### config.mk
export PLATFORM = ihp-sg13g2
export DESIGN_NAME = control_store_loader
export DESIGN_NICKNAME = d
export VERILOG_FILES = /design/src/rtl/control_store_loader.sv
export SDC_FILE = /design/constraint.sdc
export NUM_CORES = 1
export LEC_CHECK = 0
export BUFFER_PORTS_ARGS = -buffer_cell sg13g2_buf_2
export CAP_MARGIN = 20
export CORE_UTILIZATION = 40
export CTS_CLUSTER_DIAMETER = 80
export DETAILED_ROUTE_END_ITERATION = 8
export PLACE_DENSITY = 0.54
export SYNTH_ARGS = -nofsm -noshare
export SYNTH_HDL_FRONTEND = slang
export SYNTH_SLANG_ARGS = --single-unit
### constraint.sdc
create_clock -name clk -period 1.6 [get_ports clk]
set_input_delay 0.32 -clock clk [delete_from_list [all_inputs] [get_ports clk]]
set_output_delay 0.32 -clock clk [all_outputs]
set_load 0.03 [all_outputs]
### src/rtl/control_store_loader.sv
// control_store_loader
//   Loads a 2**ADDR_W-word control store from a host over a valid/ready
//   word stream, then releases the program counter and serves control words
//   combinationally by fetch address.
//
//   Optional build macro: LOADER_CHECKSUM_EN
//     defined   - a 17th word is accepted after the program.
//                 It must equal the XOR of the 16 program words.
//                 A mismatch parks the block in ERROR with load_error set.
//     undefined - the 16th word goes straight to RUN; load_error is tied 0.
//
//   Ports
//     clk         rising-edge clock for all state
//     rst         synchronous active-high reset (clears memory too)
//     load_start  restart a program load; wins over a same-cycle transfer
//     wr_valid    host word valid
//     wr_data     host program/checksum word
//     wr_ready    block accepts a word this cycle (state decode only)
//     addr        fetch address from the program counter
//     prog        control word at addr in RUN, NOP (0) otherwise
//     cpu_hold    hold the program counter (low only in RUN)
//     load_done   single-cycle pulse on the first RUN cycle of each load
//     load_count  words accepted in the current load, 0..2**ADDR_W
//     load_error  checksum mismatch flag
//
//   state   | meaning
//   --------+--------------------------------------------------
//   S_IDLE  | out of reset, waiting for load_start
//   S_LOAD  | accepting program words into the store
//   S_CHECK | accepting the checksum word (checksum build only)
//   S_RUN   | store valid, CPU released
//   S_ERROR | checksum mismatch, CPU held until load_start/rst
module control_store_loader #(
  parameter int ADDR_W = 4,
  parameter int DATA_W = 10
) (
  input  logic              clk,
  input  logic              rst,
  input  logic              load_start,
  input  logic              wr_valid,
  input  logic [DATA_W-1:0] wr_data,
  output logic              wr_ready,
  input  logic [ADDR_W-1:0] addr,
  output logic [DATA_W-1:0] prog,
  output logic              cpu_hold,
  output logic              load_done,
  output logic [ADDR_W:0]   load_count,
  output logic              load_error
);

  localparam int DEPTH = 1 << ADDR_W;
  localparam logic [ADDR_W:0] LAST_IDX = (ADDR_W+1)'(DEPTH - 1);

`ifdef LOADER_CHECKSUM_EN
  typedef enum logic [2:0] {S_IDLE, S_LOAD, S_CHECK, S_RUN, S_ERROR} state_t;
`else
  typedef enum logic [2:0] {S_IDLE, S_LOAD, S_RUN, S_ERROR} state_t;
`endif

  state_t            state_q;
  logic [DATA_W-1:0] mem_q [DEPTH];
  logic [ADDR_W:0]   count_q;
  logic [ADDR_W:0]   count_d;
  logic              done_q;
  logic              xfer;

`ifdef LOADER_CHECKSUM_EN
  logic [DATA_W-1:0] xor_q;
  logic [DATA_W-1:0] xor_d;
  logic              error_q;

  assign xor_d      = xor_q ^ wr_data;
  assign wr_ready   = (state_q == S_LOAD) || (state_q == S_CHECK);
  assign load_error = error_q;
`else
  assign wr_ready   = (state_q == S_LOAD);
  assign load_error = 1'b0;
`endif

  assign xfer       = wr_valid & wr_ready;
  assign count_d    = count_q + (ADDR_W+1)'(1);
  assign cpu_hold   = (state_q != S_RUN);
  assign load_done  = done_q;
  assign load_count = count_q;
  assign prog       = (state_q == S_RUN) ? mem_q[addr] : '0;

  always_ff @(posedge clk) begin
    if (rst) begin
      state_q <= S_IDLE;
      count_q <= '0;
      done_q  <= 1'b0;
      for (int i = 0; i < DEPTH; i++) begin
        mem_q[i] <= '0;
      end
`ifdef LOADER_CHECKSUM_EN
      xor_q   <= '0;
      error_q <= 1'b0;
`endif
    end else begin
      done_q <= 1'b0;
      if (load_start) begin
        // A restart drops whatever word is being offered this cycle.
        state_q <= S_LOAD;
        count_q <= '0;
`ifdef LOADER_CHECKSUM_EN
        xor_q   <= '0;
        error_q <= 1'b0;
`endif
      end else begin
        case (state_q)
          S_LOAD: begin
            if (xfer) begin
              mem_q[count_q[ADDR_W-1:0]] <= wr_data;
              count_q <= count_d;
`ifdef LOADER_CHECKSUM_EN
              xor_q <= xor_d;
`endif
              if (count_q == LAST_IDX) begin
`ifdef LOADER_CHECKSUM_EN
                state_q <= S_CHECK;
`else
                state_q <= S_RUN;
                done_q  <= 1'b1;
`endif
              end
            end
          end
`ifdef LOADER_CHECKSUM_EN
          S_CHECK: begin
            if (xfer) begin
              if (wr_data == xor_q) begin
                state_q <= S_RUN;
                done_q  <= 1'b1;
              end else begin
                state_q <= S_ERROR;
                error_q <= 1'b1;
              end
            end
          end
`endif
          default: ;
        endcase
      end
    end
  end

endmodule

==> out/results.ini <==
[die]
rows=52
start_util_pct=40.90
ios=37
core_um2=39250
n_tap_cell=0
die-area_um2=55380
dieWidth_um=235.3
die_h_um=235.3

[timing]
finalSetupViolCount=0
min_period_ps=1567
fin_crit_sh_pct=97.97
grt_setup_unrepaired=yes
fmax_ghz=0.6380
finClkSkew_ps=3.790
slew_viol_final=0
drv_fanout=1
final.setup.worst_slack_ps=32.55
fin_setup_tns_ps=0
hold_viol_final=0
relSlewSlack_pct=85.57
worst_pin_slew_ps=361.7

[yosys]
synth_top_flop_cell=dfrbpq_1
netlist_instances=925
synth.cell_area_um2=16050
yosysTopAreaCell=dfrbpq_1
avgSynthCellArea_um2=17.36
synth_seq_cells=168
yosys_warnings=1
synth.area.top_cells=dfrbpq_1 (51%), mux2_1 (9.0%), nand2_1 (6.2%), o21ai_1 (5.8%), nand2b_1 (5.6%)
yosysSeqAreaShare_pct=51.27
synth_top_area_share_pct=51.27
ys_types=30

[cells_and_area]
final_nets=1257
final_cell_mix=tiehi (168), dfrbpq_1 (159), nand2_1 (133), o21ai_1 (102), nand2b_1 (99)
finalCoreUtilization_pct=51.60
syn2layout_area_growth_pct=26.16
drive_gt1_share_pct=13.98
final_common_cell=tiehi
n_antenna_cell=0

[detailed_routing]
wl_metal4_um=854
drc_errors=0
drt_iter0_markers=299
totalWireLength_um=34340
metal2Wirelength_um=18250
wl_per_cell_um=27.58
dr_wl_metal3_um=15230
ant_nets=0
num_vias=6995
dr.pass1.iters=5
vias_per_cell=5.618

[setup_path]
cp-start-kind=primary input
worstPathCellList=buf_16 -> buf_16 -> buf_16 -> buf_16 -> mux4_1 -> nand2b_1 -> nand3_1 -> o21ai_1 -> buf_2
arrival_ps=1250
cp_data_required_time_ps=1280
critPathKind=primary input to output pin
cp-end-kind=output pin
cp_num_buf_inv=5
crit_path_max_incr_delay_ps=220
crit_family=buffers and inverters
path_common_cell=buf_16
cp_max_fo=7
slowest_stage=mux4_1

[clock_tree]
insertion_delay_ps=370
h-tree-depth=5
cts_buffers=49
clk_pin_slew_worst_paths_ps=30
tritoncts=done
hold_buffers=0
clockBufferDepth=3
clock-root-buffer=buf_8
cts.sinks=168

[run_status]
outcome=finished with violations
violations=fanout limit

[global_route]
antenna_found_initial=0
gr-total-overflow=0
grt_pass1_wl_um=51390
grt_start_max_net_pins=17
grt_usage_pct=8.294
grt_pass1_vias=7264

[pwr]
vdd_drop_max_v=0.03286
p_per_area_nw_per_um2=523.5
p_leak_uw=1.313

[placement]
post-place-ws_ps=-179.0
io_buffers=35
place_congestion=0.4860
detailed_place_hpwl_um=26190

[min_path]
hp-class=primary input to flip-flop

[flow_run]
maxCapViolCount=0

-- layout make-up --
| cell class | instances | area [um2] |
|---|---|---|
| Inverter | 7 | 43.55 |
| Fill cell | 2211 | 19000 |
| Multi-Input combinational cell | 656 | 6922 |
| Clock inverter | 8 | 43.55 |
| Sequential cell | 168 | 8246 |
| Timing Repair Buffer | 188 | 2268 |
| Clock buffer | 49 | 1504 |
| Tie cell | 169 | 1227 |
-- where the power goes --
group,internal [uW],switching [uW]
clock network,2980,1430
registers,5700,4.31
logic,207,280
total,8890,1710
-- sequential cells by signal (all words and copies together) (netlist names) --
name        flops
state_q         2
load_count      5
mem_q         160
load_done       1
-- Yosys cell counts, drive strengths merged (2+ instances only) --
| master | number |
|---|---|
| xnor2 | 3 |
| mux4 | 11 |
| and2 | 10 |
| a221oi | 5 |
| dfrbpq | 168 |
| o21ai | 102 |
| nand2b | 100 |
| mux2 | 80 |
| nor2 | 16 |
| buf | 92 |
| nand2 | 145 |
| or2 | 2 |
| a21oi | 49 |
| a22oi | 26 |
| nor2b | 88 |
| nand3 | 11 |
| inv | 7 |
| nor3 | 4 |
-- final timing paths --
| kind | from | to | slack [ps] | cells after the start |
|---|---|---|---|---|
| worst max register to register | state_q[0] | mem_q[12][0] | 170 | 7 |
| worst max-delay path | addr[2] | prog[7] | 30 | 9 |
| worst min register to register | mem_q[4][6] | mem_q[4][6] | 300 | 2 |
| worst min-delay path | load_start | state_q[0] | 130 | 3 |
-- metal layers --
layer	share of wire, %	vias up	global-route usage [%]
Metal4	2.5	0	0.2906
Metal5	0	-	0
Metal3	44	112	13.62
Metal2	53	3178	19.88
Metal1	-	3705	-
-- per-stage QoR --
stage / hold slack, ps / instances / power, uW / instance area (um2)
finish: 133.5 / 1245 / 10600 / 20250
global route: 110.5 / 1245 / 10870 / 20250
CTS: 105.7 / 1237 / 10620 / 20050
detailed placement: 289.3 / 1175 / 6194 / 18220
global placement: 284.3 / 1174 / 6194 / 18210
floorplan: 275.5 / 1092 / 6026 / 17270
-- worst register-to-register path, stage delays in order, from the launching register on --
cell and delay, ps:
dfrbpq_2 200, buf_1 80, nand2b_1 120, nor4_2 240
and2_1 380, buf_8 170, nand2_1 70, o21ai_1 50
-- cells by family (layout without fill, tap and decap cells) --
kind of cell	after synthesis	count (layout)	share of synthesized area, %
AND/OR/NAND/NOR	379	379	20.14
AO/OA/AOI/OAI	182	182	10.74
flip-flops	168	168	51.27
buffers and inverters	99	252	5.742
multiplexers	91	91	11.65
XOR/XNOR	4	4	0.3617
other	2	169	0.09042
-- repair_timing --
item	in CTS	in global routing
setup buffers	6	8
endpoints found under the setup margin	10	10
gates resized for setup	34	18
pin swaps	17	17
Note: power is estimated with default switching activity, not from simulation.
